$ cat config.mk
export PLATFORM = ihp-sg13g2
export DESIGN_NAME = seven_seg_scanner
export DESIGN_NICKNAME = d
export VERILOG_FILES = /design/src/rtl/seven_seg_pkg.sv /design/src/rtl/hex_to_seg7.sv /design/src/rtl/seven_seg_scanner.sv
export SDC_FILE = /design/constraint.sdc
export NUM_CORES = 1
export LEC_CHECK = 0
export BUFFER_PORTS_ARGS = -buffer_cell sg13g2_buf_2
export CAP_MARGIN = 0
export CORE_AREA = 18 18 87 157
export CTS_CLUSTER_SIZE = 5
export DETAILED_ROUTE_END_ITERATION = 8
export DIE_AREA = 0 0 105 175
export HOLD_SLACK_MARGIN = 0.1
export PLACE_DENSITY = 0.76
export SETUP_SLACK_MARGIN = 0.05
export SYNTH_ARGS = -nofsm -noshare
export SYNTH_HDL_FRONTEND = slang
export SYNTH_SLANG_ARGS = --single-unit
$ cat constraint.sdc
create_clock -name clk -period 1.47 [get_ports clk]
set_input_delay 0.0735 -clock clk [delete_from_list [all_inputs] [get_ports clk]]
set_output_delay 0.0735 -clock clk [all_outputs]
set_load 0.02 [all_outputs]
$ cat src/rtl/seven_seg_pkg.sv
// rtl/seven_seg_pkg.sv - shared types, constants and segment table for the seven-segment scanner
package seven_seg_pkg;

  typedef enum logic {BLANK, ON} scan_state_t;

  localparam int DIGITS    = 4;
  localparam int PWM_STEPS = 8;

  // Active-low {g,f,e,d,c,b,a} patterns for hex digits 0..F.
  localparam logic [6:0] SEG_TABLE [16] = '{
    7'h40, 7'h79, 7'h24, 7'h30, 7'h19, 7'h12, 7'h02, 7'h78,
    7'h00, 7'h10, 7'h08, 7'h03, 7'h46, 7'h21, 7'h06, 7'h0E
  };

endpackage

$ cat src/rtl/hex_to_seg7.sv
// rtl/hex_to_seg7.sv - combinational hex nibble to active-low segment decoder
module hex_to_seg7 (
  input  logic [3:0] nibble,
  output logic [6:0] seg_n
);
  import seven_seg_pkg::*;

  assign seg_n = SEG_TABLE[nibble];

endmodule

$ cat src/rtl/seven_seg_scanner.sv
// rtl/seven_seg_scanner.sv - 4-digit multiplexed seven-segment scanner with blanking and PWM dimming
module seven_seg_scanner #(
  parameter int PRESCALE    = 1000,
  parameter int BLANK_TICKS = 1
) (
  input  logic        clk,
  input  logic        reset,
  input  logic [15:0] display,
  input  logic [3:0]  points,
  input  logic [3:0]  enable_digits,
  input  logic [2:0]  brightness,
  output logic [3:0]  an_n,
  output logic [6:0]  seg_n,
  output logic        dp_n,
  output logic        frame_done
);
  import seven_seg_pkg::*;

  localparam int PW   = $clog2(PRESCALE);
  localparam int MAXT = (BLANK_TICKS > PWM_STEPS) ? BLANK_TICKS : PWM_STEPS;
  localparam int TW   = $clog2(MAXT);

  logic [PW-1:0] pre_cnt;
  logic          tick;
  scan_state_t   state, state_d;
  logic [1:0]    digit, digit_d;
  logic [TW-1:0] tick_cnt, tick_cnt_d;
  logic          frame_end;
  logic          frame_start;

  logic [15:0]   sh_disp;
  logic [3:0]    sh_points;
  logic [3:0]    sh_en;
  logic [2:0]    sh_bright;

  logic [3:0]    nibble;
  logic [6:0]    dec_seg;
  logic          lit;
  logic [3:0]    an_d;
  logic [6:0]    seg_d;
  logic          dp_d;

  assign tick = (pre_cnt == PW'(PRESCALE - 1));

  always_ff @(posedge clk) begin
    if (reset || tick) pre_cnt <= '0;
    else               pre_cnt <= pre_cnt + PW'(1);
  end

  always_ff @(posedge clk) begin
    if (reset) begin
      state    <= BLANK;
      digit    <= 2'd3;
      tick_cnt <= '0;
    end else begin
      state    <= state_d;
      digit    <= digit_d;
      tick_cnt <= tick_cnt_d;
    end
  end

  always_comb begin
    state_d    = state;
    digit_d    = digit;
    tick_cnt_d = tick_cnt;
    frame_end  = 1'b0;
    if (tick) begin
      tick_cnt_d = tick_cnt + TW'(1);
      case (state)
        BLANK: begin
          if (tick_cnt == TW'(BLANK_TICKS - 1)) begin
            state_d    = ON;
            tick_cnt_d = '0;
          end
        end
        ON: begin
          if (tick_cnt == TW'(PWM_STEPS - 1)) begin
            state_d    = BLANK;
            tick_cnt_d = '0;
            digit_d    = digit - 2'd1;
            frame_end  = (digit == 2'd0);
          end
        end
        default: ;
      endcase
    end
  end

  // Only the currently scanned digit's shadow nibble reaches the decoder.
  assign nibble = sh_disp[{digit, 2'b00} +: 4];

  hex_to_seg7 u_dec (
    .nibble (nibble),
    .seg_n  (dec_seg)
  );

  assign lit   = (state == ON) && sh_en[digit] && (tick_cnt <= TW'(sh_bright));
  assign an_d  = lit ? ~(4'b0001 << digit) : 4'hF;
  assign seg_d = lit ? dec_seg : 7'h7F;
  assign dp_d  = lit ? sh_points[digit] : 1'b1;

  always_ff @(posedge clk) begin
    if (reset) begin
      an_n        <= 4'hF;
      seg_n       <= 7'h7F;
      dp_n        <= 1'b1;
      frame_done  <= 1'b0;
      frame_start <= 1'b1;
      sh_disp     <= '0;
      sh_points   <= 4'hF;
      sh_en       <= '0;
      sh_bright   <= '0;
    end else begin
      an_n        <= an_d;
      seg_n       <= seg_d;
      dp_n        <= dp_d;
      frame_done  <= frame_end;
      frame_start <= frame_end;
      if (frame_start) begin
        // Disabled digits may carry z; store a clean zero instead.
        for (int i = 0; i < DIGITS; i++)
          sh_disp[i*4 +: 4] <= enable_digits[i] ? display[i*4 +: 4] : 4'h0;
        sh_points <= points;
        sh_en     <= enable_digits;
        sh_bright <= brightness;
      end
    end
  end

endmodule

* Yosys cells after proc, flatten, opt, wreduce, memory -nomap -nowiden
Memory sizes are Yosys's and may differ from the RTL's. A register that Yosys moved wholly into a read port is not among the register bits.
Cells that the tools add are included.
** Storage, ports and cells
- Register bits after elaboration :: 50
- Memory bits (read-only) :: 112
- Logic and storage cells :: 50
- Memories kept :: 1
** Memories
- (name not given) :: words 16, bits a word 7, read ports 1, clocked after Yosys merged registers in 1, write ports 0, RTL line hex_to_seg7.sv:8 : assign seg_n = SEG_TABLE[nibble];
** Operators by class
- Add/sub/neg operators :: 3
- Order comparisons :: 2
- Equality and inequality tests :: 2
- Shift-type cells :: 2
- Muxes and demuxes :: 17
- Bitwise logic cells :: 4
- Reduce and logical (&&, ||, !) cells :: 7
** Operator list (number)
- $mux 4 :: 4
- $shiftx 16x5->4 :: 1
- $add 10x1->10 const B :: 1
- $eq 10x10->1 const B :: 1
- $mux 1 :: 7
- $mux 3 :: 2
- $pmux 3 s2 :: 1
- $not 4->5 :: 1
- $bmux 1 s2 :: 2
- $not 4->4 :: 1
- $shl 1x2->4 const A :: 1
- $add 3x1->3 const B :: 1
- $eq 3x3->1 const B :: 1
- $le 3x3->1 :: 1
- $logic_not 3->1 :: 1
- $lt 2x3->1 const B :: 1
- $reduce_and 3->1 :: 1
- $logic_and 1x1->1 :: 2
- $logic_not 2->1 :: 1
- $not 1->1 :: 2
- $pmux 1 s2 :: 1
- $reduce_or 2->1 :: 1
- $sub 2x1->2 const B :: 1
- $logic_or 1x1->1 :: 1

* Longest topological paths before layout
Gate-level depths: netlist of run 1.
- Depth after elaboration :: 6
- Depth in mapped cells :: 7
- Depth with buffers taken out :: 5

* Cells and area by module
From an unflattened synthesis of run 1, not the netlist that was laid out.
** Unflattened totals
- Cell total of the unflattened synthesis :: 274
- Area total of the unflattened synthesis :: 5103.2 µm²
** Modules (own cells, without submodules)
- seven_seg_scanner :: instances 1, cells each 235, area each 4660.6 µm²
- hex_to_seg7 :: instances 1, cells each 39, area each 442.6 µm²

* Least setup slack after synthesis of run 1
Ideal clock, no wire load.
- Path kind :: register -> register
- Start point :: register digit[0]
- End point :: register seg_n[5]
- Library setup time :: 0.123 ns
- Data arrival time :: 0.983 ns
- Setup slack :: 0.364 ns
- Cell stages (with the launch flop) :: 8
- Path through :: dfrbpq_1 -> buf_16 -> mux4_1 -> nand4_1 -> a21oi_2 -> buf_8 -> nor2b_1 -> o21ai_1
** Between the ends
- Longest elaborated chain between the ends :: 6
- Elaborated cells on any way between the ends :: 8
- Classes of those cells :: shift: 1; mux: 2; bitwise: 2; reduce/logical: 3
** RTL lines
- start, declared :: RTL line seven_seg_scanner.sv:26 : logic [1:0] digit, digit_d;
- start signal, assigned :: RTL line seven_seg_scanner.sv:57 : digit <= digit_d;
- $bmux 1 s2 :: RTL line seven_seg_scanner.sv:97 : assign lit = (state == ON) && sh_en[digit] && (tick_cnt <= TW'(sh_bright));
- $mux 1 (not written as such) :: RTL line seven_seg_scanner.sv:97
- $logic_and 1x1->1 (2 in series) :: RTL line seven_seg_scanner.sv:97
- $not 1->1 (no line)
- $reduce_or 2->1 (no line)
- end, declared :: RTL line seven_seg_scanner.sv:13 : output logic [6:0] seg_n,
Parallel ways exist; a longest one is shown, timed or not. The select of a mux whose other input is x is not followed.
A chain may end at the register's enable or synchronous reset.

==> results list, run 1 <==
- Mean post-synth cell area: 18.9 um2
- Based on the critical path, the design can be clocked at up to 768 MHz.
- Number of library cell types mapped by synthesis: 30
* Max-slew violation count: 0
* Power per cell area: ~540 nW/um2
- between 40 and 50 I/O pins were placed.
* Crit Path Category: register to register
- Congestion Overflow GR: 0
- Commonest cells after routing, fill and taps aside: dfrbpq_1 (57), tiehi (57), dlygate4sd3_1 (45), buf_2 (41), nor2_1 (38)
- Data on the critical path arrives at its endpoint at 1510 ps.
- Of all nets on the critical path, the largest fanout is 8.
- Part of the cycle the worst path needs: between 80% and 90%
- Maximum number of pins on one net before global-route repair: 17
* Final hold violation count: 0
- Dividing the detail-routed wire length by the instance count gives about 21 um.
- The share of total power dissipated in combinational logic is around 6.2%.
- The clock network accounts for between 30% and 40% of the total power.
- Area growth from synthesis to layout: 39.3%
* Clock insertion delay at the later pin of the skew report: around 330 ps
- The first global-routing pass estimated roughly 14 mm of wire.
- Core Area: 9340 um2
- CTS saw 57 sinks.
- The die is about 110 um wide.
* Violations in the final reports: fanout limit
- Sort of element at the start of the critical path: register
- Final setup violation count: 0
- Starting Density: 51.7%
* Setup skew after layout: a little under 4 ps
* Run status: complete, but fails checks
- The initial antenna violation count came to 0.
- Number of optimization iterations in the first detailed-route pass: 4
- Internal power comes to between 3 and 4 mW.
* Number of remaining DRC errors: 0
* Die outline height: between 150 and 200 um
* Number of input and output port buffers inserted: 41
* Antenna-violating nets left: 0
* Number of max-fanout violations in the final report: 1
- The repair_antennas step left the layout with diodes totalling 0.
- Count of standard-cell rows: 36
- The share of the Yosys chip area taken by registers is about 58%.
* Transition at the pin with the smallest max-transition slack: roughly 260 ps
* CP Capture Type: register
* Min Clock Period, post-route: 1300 ps
- Hold is met by 293 ps.
* Rel. slew slack: 89.8%
- Post-Syn Area: slightly below 5000 um2
- Number of filler instances in the final layout: between 400 and 500
* CTS HTree Levels: 4
- Fraction of final layout cells with drive strength greater than 1: between 10 and 15%
- Total global routing track utilization: 7.56%
* Number of nets at the end of the flow: 452
- Switching Fraction: about 16%
* Gate count of the mapped netlist: between 200 and 300
* Number of vias per cell: roughly 5.3
- Sequential share of power: roughly three fifths
- After detailed routing, the total wire length is 9.13 mm.
* Max capacitance violation total: 0
- The floorplan step defined a die boundary enclosing about 18,000 um2.
- The tree is rooted in a buf_4.
- Final weighted congestion of routability-driven global placement: 0.486
* DP Wirelength: roughly 6 mm
* Num tapcells: 0
* TritonCTS clock tree: done
- For this design the static power due to leakage is between 200 and 250 nW.
- Worst ir drop on vdd: approximately 0.0057 V
- Yosys reg bits: 57
- The tightest min-delay check is of the input port to register type.
- Setup repair after global routing missed its margin: no
- No sink is reached through more buffers than the 2 on the longest clock path.
- The number of global-route vias before repair came to between 2k and 2.5k.
- Ys Warns: 1
* Cts bufs inserted: 17
* Clock slew at the register clock pins of the worst setup and hold paths: 30 ps
- Detailed Route Iter0 Violations: between 150 and 200
* Number of vias after detailed routing: ~2.3k
- CP Data Required Time: ~1700 ps
- Adding up every negative setup slack in the final design gives 0 ps.
- The analysis attributes to net switching a power of between 500 and 600 uW.
[cells by family (layout without fill, tap and decap cells)]
group | Yosys count | after routing | share of synthesized area, %
AOI/OAI and AO/OA | 40 | 40 | 8.22
xor gates and xnor gates | 12 | 12 | 3.61
buffers and inverters | 19 | 135 | 4.55
DFF | 57 | 57 | 57.8
muxes | 7 | 7 | 5.11
other | 1 | 57 | 0.150
and+or+nand+nor | 120 | 120 | 20.6
[synthesized netlist by cell type, drive strengths merged]
library cell / number / area, um2
nand3b: 2 / 25.4
tiehi: 1 / 7.26
and4: 1 / 14.5
nand3: 11 / 99.8
nand2b: 11 / 99.8
xor2: 6 / 87.1
buf: 14 / 191
nor2b: 5 / 45.4
a21oi: 14 / 132
a22oi: 16 / 174
mux4: 6 / 229
nor2: 38 / 276
and3: 2 / 25.4
nand2: 33 / 240
dfrbpq: 57 / 2790
inv: 5 / 29.0
nand4: 3 / 32.7
mux2: 1 / 18.1
and2: 6 / 54.4
or3: 2 / 25.4
xnor2: 6 / 87.1
or2: 2 / 18.1
o21ai: 10 / 90.7
nor3: 4 / 36.3
[power by group through the flow]
stage	Sequential, mW	Clock (mW)	Combinational (mW)
floorplan	2.12	0	0.0947
global placement	2.13	0	0.137
detailed placement	2.13	0	0.140
CTS	2.11	1.31	0.214
global route	2.11	1.38	0.245
finish	2.11	1.28	0.225
[layer usage]
layer,wire (um),vias up,share of wire [%],GRT usage (%)
Metal5,2,-,0.022,0
Metal4,533,2,5.8,0.723
Metal1,-,1207,-,-
Metal3,2950,64,32,9.12
Metal2,5650,981,62,22.0
[metrics by stage]
step / total power, mW / utilization, % / area [um2] / cells / worst slack, ps
after floorplan: 2.21 / - / 5240 / 312 / 364
after global placement: 2.26 / 59.5 / 5560 / 358 / 260
after global routing: 3.73 / 72.0 / 6730 / 428 / 56.8
after CTS: 3.63 / 72.0 / 6720 / 427 / 210
final: 3.62 / 72.0 / 6730 / 428 / 168
after detailed placement: 2.27 / 59.5 / 5560 / 358 / 213
[layout make-up]
cell class,count,area [um2],area share [%]
Tie cell,57,414,6.15
Timing Repair Buffer,106,1250,18.6
Multi-Input combinational cell,179,1810,26.9
Sequential cell,57,2790,41.5
Inverter,5,29.0,0.431
Clock inverter,7,38.1,0.566
Clock buffer,17,392,5.83
[worst paths after layout]
kind,startpoint,slack [ps],end,cells past startpoint
worst max-delay path,frame_start$_SDFF_PP1_,170,sh_disp[12]$_SDFFE_PP0P_,5
worst min-delay path,brightness[0],290,sh_bright[0]$_SDFFE_PP0P_,4
worst max register to register,frame_start$_SDFF_PP1_,170,sh_disp[12]$_SDFFE_PP0P_,5
worst min register to register,sh_bright[0]$_SDFFE_PP0P_,300,sh_bright[0]$_SDFFE_PP0P_,2
[worst max-delay path, cell delays in order (launching register included)]
cell	delay, ps
dfrbpq_1	210
inv_1	170
buf_1	220
a22oi_1	110
dlygate4sd3_1	420
nor2_1	60
[repair_timing]
item | in CTS | in global routing
endpoints found under the setup margin | 0 | 1
gates resized for setup | 0 | 0
setup buffers | 0 | 1
endpoints found under the hold margin | 35 | 0
hold buffers | 45 | 0
[flip-flops by register name (all words and copies together) (netlist names)]
name,cells
tick_cnt,3
frame_start,1
an_n,4
seg_n,7
sh_disp,16
dp_n,1
state,1
sh_points,4
frame_done,1
sh_bright,3
pre_cnt,10
digit,2
sh_en,4
(Power assumes the default switching activity.)
==> inputs of run 2 (changes only) <==
Settings changed: CORE_AREA 18 18 87 157 to 18 18 85 154, DIE_AREA 0 0 105 175 to 0 0 103 172, PLACE_DENSITY 0.76 to 0.79, SLEW_MARGIN set to 20.
==> results list, run 2 (synthesized netlist as in run 1, its figures left out) <==
* Run status: complete, but fails checks
- The checks that failed: fanout limit.
- The H-tree was split into 4 levels.
* Fraction of final layout cells with drive strength greater than 1: between 10 and 15%
* Num tapcells: 0
* Congestion Overflow GR: 0
- The first detailed-routing pass took 4 iterations.
* Top flop regs: sh_disp x16, pre_cnt x10, seg_n x7
- Worst-case setup margin in the final layout: between 150 and 200 ps
- Using the TritonRoute via totals, the vias-per-cell ratio works out to 5.32.
* Sequential share of power: approximately three fifths
- After layout, the worst path uses 88.5% of the clock period.
- Die outline height: between 150 and 200 um
- Max-slew violation count: 0
- Clock-pin slew was measured on the worst setup and hold paths at approximately 30 ps.
* Largest delay share family, worst path: buffers and inverters
- STA classifies the critical path startpoint as a register.
- The number of global-route vias before repair was roughly 2.2k.
- The routed design could run at a clock period as short as roughly 1300 ps.
- The repair_antennas step left the layout with diodes totalling 0.
- After detailed routing, the number of remaining DRC violations is 0.
* Starting Density: 54.7%
- The first global-routing pass estimated roughly 15 mm of wire.
- Core Area: between 8000 and 9000 um2
- Maximum number of pins on one net before global-route repair: 17
* Switching Fraction: 15.8%
- The library cells used most frequently in the layout, excluding fill and tap cells, are dfrbpq_1 (57), tiehi (57), dlygate4sd3_1 (44), buf_2 (43), nor2_1 (38).
- Slowest Stage Delay on Critical Path: about 430 ps
- CP Data Required Time: 1670 ps
* Multi-input combinational cell area: 1810 um2
- The congestion estimate from routability-driven global placement came to around 0.49.
- Max FO, Critical Path: 8
- CP Capture Type: register
- The final route contains 2,278 vias.
- The register with the most flip-flops in the layout has 16 of them.
- Setup skew after layout: 6.68 ps
- Total global routing track utilization: under 10%
* Number of filler instances in the final layout: 374
- Area growth from synthesis to layout: 39.2%
- Detailed Route Iter0 Violations: around 140
- Final hold violation count: 0
- Post-CTS Repair Setup Buffers: 0
- The initial antenna violation count was 0.
- Setup repair after global routing left no endpoint under its margin.
- The root buffer cell chosen for the clock tree is buf_4.
* Arrival time of data at the critical path endpoint: about 1500 ps
- Power spread over the standard cell area amounts to 538 nW/um2.
* Sequential cell area in the final layout: roughly 2800 um2
* Sink Count: between 50 and 60
- Clock insertion delay at the later pin of the skew report: 330 ps
* Number of max-fanout violations in the final report: 1
- Total chip power: 3.62 mW
* Cell area reported after detailed placement: 5570 um2
- Wirelength per Cell: between 20 and 25 um
- The internal portion of the total power is slightly above 3 mW.
- Buffers inserted during clock tree synthesis total 17.
* Buffer depth of the longest clock path: 2
* Horizontal die dimension: around 100 um
* Count of standard-cell rows: 35
- Based on the critical path, the design can be clocked at up to just under 800 MHz.
- The count of nets left with antenna violations once routing finished came out at 0.
- Among all stages on the critical path, the largest delay is contributed by dlygate4sd3_1.
- Rel. slew slack: roughly 90%
- Leakage: between 150 and 200 nW
- Setup total negative slack: 0 ps
- sh_disp holds more flip-flops than any other register.
- The worst-case IR drop observed on VDD is 0.0106 V.
* Final setup violation count: 0
- Most used cell along the critical path: buf_2
* Share of power burned in combinational logic: 6.2%
- Max capacitance violation total: 0
- In this run, the clock network consumes 35.5% of the power.
* Final routed wirelength across all metal layers: 9.27 mm
* Post-layout instance area: just under 7000 um2
- The net count of the finished layout is ~450.
- I/O pin total: 42
* Number of input and output port buffers inserted: a little over 40
- Sum of buffers and inverters on the critical path: 4
- The worst setup path is of the register to register kind.
* Transition at the pin with the smallest max-transition slack: about 260 ps
- The floorplan step defined a die boundary enclosing ~18,000 um2.
* DP Wirelength: 6.25 mm
- Cell breakdown of the critical path: inv_1 > buf_2 > buf_2 > a22oi_1 > dlygate4sd3_1 > nor2_1
- Setup Slack @ Placement: around 180 ps
- TritonCTS clock tree: done
* Worst min-delay path class: input port to register
- Switching power summed over all nets: ~570 uW
[run 2: cell count changes in the layout (fill, tap and decap cells not counted), sizes merged]
cell,before,now
buf,78,79
dlygate4sd3,45,44
[run 2: what timing repair did]
item,in CTS,in global routing
endpoints found under the setup margin,0,8
hold buffers,44,0
endpoints found under the hold margin,33,0
gates resized for setup,0,2
[run 2: worst register-to-register path: stages (launching register included)]
cell and delay (ps):
dfrbpq_1 210, inv_1 80, buf_2 140, buf_2 150
a22oi_1 100, dlygate4sd3_1 430, nor2_1 60
[run 2: final timing paths]
path,end,slack (ps),start,depth (start not counted)
worst max-delay path,sh_disp[3]$_SDFFE_PP0P_,170,frame_start$_SDFF_PP1_,6
worst min-delay path,tick_cnt[0]$_SDFFE_PP0P_,280,reset,3
worst max register to register,sh_disp[3]$_SDFFE_PP0P_,170,frame_start$_SDFF_PP1_,6
worst min register to register,pre_cnt[0]$_SDFF_PP0_,300,pre_cnt[0]$_SDFF_PP0_,1
[run 2: power by group through the flow]
stage / Clock (mW) / Combinational [mW] / Sequential [mW]
floorplan: 0 / 0.0947 / 2.12
global placement: 0 / 0.137 / 2.13
detailed placement: 0 / 0.141 / 2.13
CTS: 1.30 / 0.215 / 2.11
global route: 1.38 / 0.245 / 2.11
finish: 1.28 / 0.225 / 2.11
[run 2: stage by stage]
stage,hold slack (ps),utilization (%),instances
2_1_floorplan,179,-,312
3_3_place_gp,248,63.1,360
3_5_place_dp,249,63.1,360
4_1_cts,278,76.1,428
5_1_grt,261,76.2,428
6_report,285,76.2,428
[run 2: metal layers]
layer / vias up / routed length (um) / track usage (%)
Metal1: 1205 / - / -
Metal2: 979 / 5910 / 25.4
Metal3: 89 / 2900 / 8.83
Metal4: 5 / 420 / 0
Metal5: - / 41 / 0
[run 2: layout make-up]
class / instances / share of cell area (%)
tie cells: 57 / 6.15
clock buffers: 17 / 5.83
multi-input cells: 179 / 26.9
repair buffers: 106 / 18.5
inverters: 5 / 0.432
flip-flops and latches: 57 / 41.5
clock inverters: 7 / 0.567
==> inputs of run 3 (changes only) <==
Settings changed: CORE_AREA 18 18 85 154 to 18 18 90 145, DIE_AREA 0 0 103 172 to 0 0 108 163.
==> results list, run 3 (synthesized netlist as in run 1, its figures left out) <==
- Run status: complete, but fails checks
- Across every metal layer, demand over resource in global routing totals between 7 and 8%.
* Number of max-fanout violations in the final report: 1
- Antenna-violating nets left: 0
- The first detailed-routing pass ran for 5 iterations.
- CP Data Required Time: 1670 ps
- Worst ir drop on vdd: 0.00720 V
- During placement, the flow inserted port buffers numbering 41.
- STA classifies the critical path endpoint as a register.
* Post-CTS Repair Setup Buffers: 0
- Endpoint of the most critical register-to-register path: sh_disp[8]$_SDFFE_PP0P_
* WL Metal2: approximately 5.4 mm
* Top flop regs: sh_disp x16, pre_cnt x10, seg_n x7
- First-pass GRT wire length: 15.1 mm
* Worst min-delay path class: input port to register
- In the final design database the tool counted around 450 nets.
- Across all layers, the routed design uses ~2.3k vias.
* Final hold violation count: 0
* Core Area: slightly below 9000 um2
- Wirelength per Cell: roughly 21 um
- The register with the most flip-flops in the layout has 16 of them.
- The worst hold path was traced through 4 stages.
- The die covers between 15,000 and 20,000 um2.
* Fraction of final layout cells with drive strength greater than 1: roughly 14%
- Num tapcells: 0
- Power per cell area: around 540 nW/um2
- Power comes to 3.63 mW.
- Crit Path Category: register to register
* Number of vias per cell: around 5.3
* Min Clock Period, post-route: around 1300 ps
- After detailed routing, the number of remaining DRC violations is 0.
- Setup repair after global routing missed its margin: no
* Transition at the pin with the smallest max-transition slack: between 200 and 250 ps
* Length of routed Metal4 wiring: roughly 560 um
- At the later pin of the worst-skew pair, clock insertion delay measures approximately 330 ps.
- Setup total negative slack: 0 ps
* Final routed wirelength across all metal layers: slightly above 9 mm
- Critical hold path startpoint: brightness[1]
- Worst-case setup margin in the final layout: roughly 180 ps
- Final design utilization: 75.1%
* Horizontal die dimension: roughly 110 um
- The layout has between 300 and 400 filler cells.
- Congestion Overflow GR: 0
- Clock slew at the register clock pins of the worst setup and hold paths: around 30 ps
* CTS HTree Levels: 4
- Ranked by flip-flop count, first place goes to sh_disp.
* Sink Count: 57
- Summed over all nets, the half-perimeter wirelength after detailed placement is 5.95 mm.
- Sort of element at the start of the critical path: register
- Cell area reported after detailed placement: 5550 um2
- I/O pin total: between 40 and 50
* Max FO, Critical Path: 8
* Leakage: ~190 nW
* Rel. slew slack: 90.0%
- Entering global routing, the biggest net connects 17 pins.
* Area growth from synthesis to layout: 38.7%
* Post-layout instance area: between 6000 and 7000 um2
- In the layout the commonest cells are dfrbpq_1 (57), tiehi (57), dlygate4sd3_1 (44), buf_2 (41), nor2_1 (38).
* Detailed Route Iter0 Violations: around 140
- The number of global-route vias before repair is between 2k and 2.5k.
* Starting Density: 54.1%
- Max capacitance violation total: 0
* Violations in the final reports: fanout limit
* TritonCTS clock tree: done
* Final setup violation count: 0
- Setup slack of the most critical reg-to-reg path: between 150 and 200 ps
- In this run, post-CTS hold repair placed 44 buffers.
- Count of standard-cell rows: 33
- For the final database, setup skew stands at just over 5 ps.
* Terminating pin of the worst hold path: sh_bright[1]$_SDFFE_PP0P_
* Buffer depth of the longest clock path: 2
- Clock tree synthesis selected as its root buffer the cell buf_4.
- Antenna diodes: 0
* Antenna violations before repair: 0
* Multi-input combinational cell area: 1810 um2
- The number of cells on the worst reg-to-reg path is 5.
- Metal3 WL: just over 3 mm
* Worst R2R Start: frame_start$_SDFF_PP1_
- Post-CTS repair changed the size of 0 cells.
- Arrival time of data at the critical path endpoint: around 1500 ps
- The total count of max-transition violations in the final report was 0.
* Sequential cell area in the final layout: roughly 2800 um2
- From bottom edge to top edge, the die measures ~160 um.
- Part of the cycle the worst path needs: between 80% and 90%
- At the end of routability-driven placement, the weighted congestion stood at between 0.4 and 0.5.
* Setup Slack @ Placement: between 200 and 250 ps
- Buffers inserted during clock tree synthesis total 17.
* Max frequency: between 700 and 800 MHz
==> run 3: cell count changes in the layout (fill, tap and decap cells not counted) <==
cell / delta
buf_1: -1
buf_2: -2
==> run 3: worst max-delay path: stages, from the launching register on <==
cell and delay (ps):
dfrbpq_1 220, inv_1 160, buf_1 200, a22oi_1 100, dlygate4sd3_1 400, nor2_1 70
==> run 3: stage by stage <==
step / cells / hold slack, ps
global placement: 357 / 248
finish: 425 / 291
global route: 425 / 283
detailed placement: 357 / 251
floorplan: 312 / 179
CTS: 425 / 274
==> run 3: how the worst max path moves through the flow <==
stage	cells past startpoint	end	slack [ps]	from
after CTS	6	seg_n[3]$_SDFF_PP1_	210	digit[0]$_SDFFE_PP1P_
after global routing	6	seg_n[5]$_SDFF_PP1_	110	digit[0]$_SDFFE_PP1P_
final	5	sh_disp[8]$_SDFFE_PP0P_	180	frame_start$_SDFF_PP1_
after global placement	6	seg_n[3]$_SDFF_PP1_	260	digit[0]$_SDFFE_PP1P_
after detailed placement	6	seg_n[3]$_SDFF_PP1_	220	digit[0]$_SDFFE_PP1P_
after floorplan	7	seg_n[5]$_SDFF_PP1_	360	digit[0]$_SDFFE_PP1P_
==> run 3: layout make-up <==
cell class | instances | share of cell area [%]
clock buffers | 17 | 5.85
clock inverters | 7 | 0.569
inverters | 5 | 0.433
multi-input cells | 179 | 27.0
flip-flops and latches | 57 | 41.7
tie cells | 57 | 6.18
repair buffers | 103 | 18.2
==> run 3: layer usage <==
layer	GRT usage [%]	part of all wire, %
Metal2	24.4	60
Metal3	9.48	34
Metal5	0	0
Metal4	0.448	6.2
==> run 3: power breakdown <==
group	internal (mW)	total (mW)	switching (mW)
logic	0.126	0.223	0.0969
registers	2.09	2.11	0.0201
clock network	0.833	1.30	0.463
total	3.05	3.63	0.580
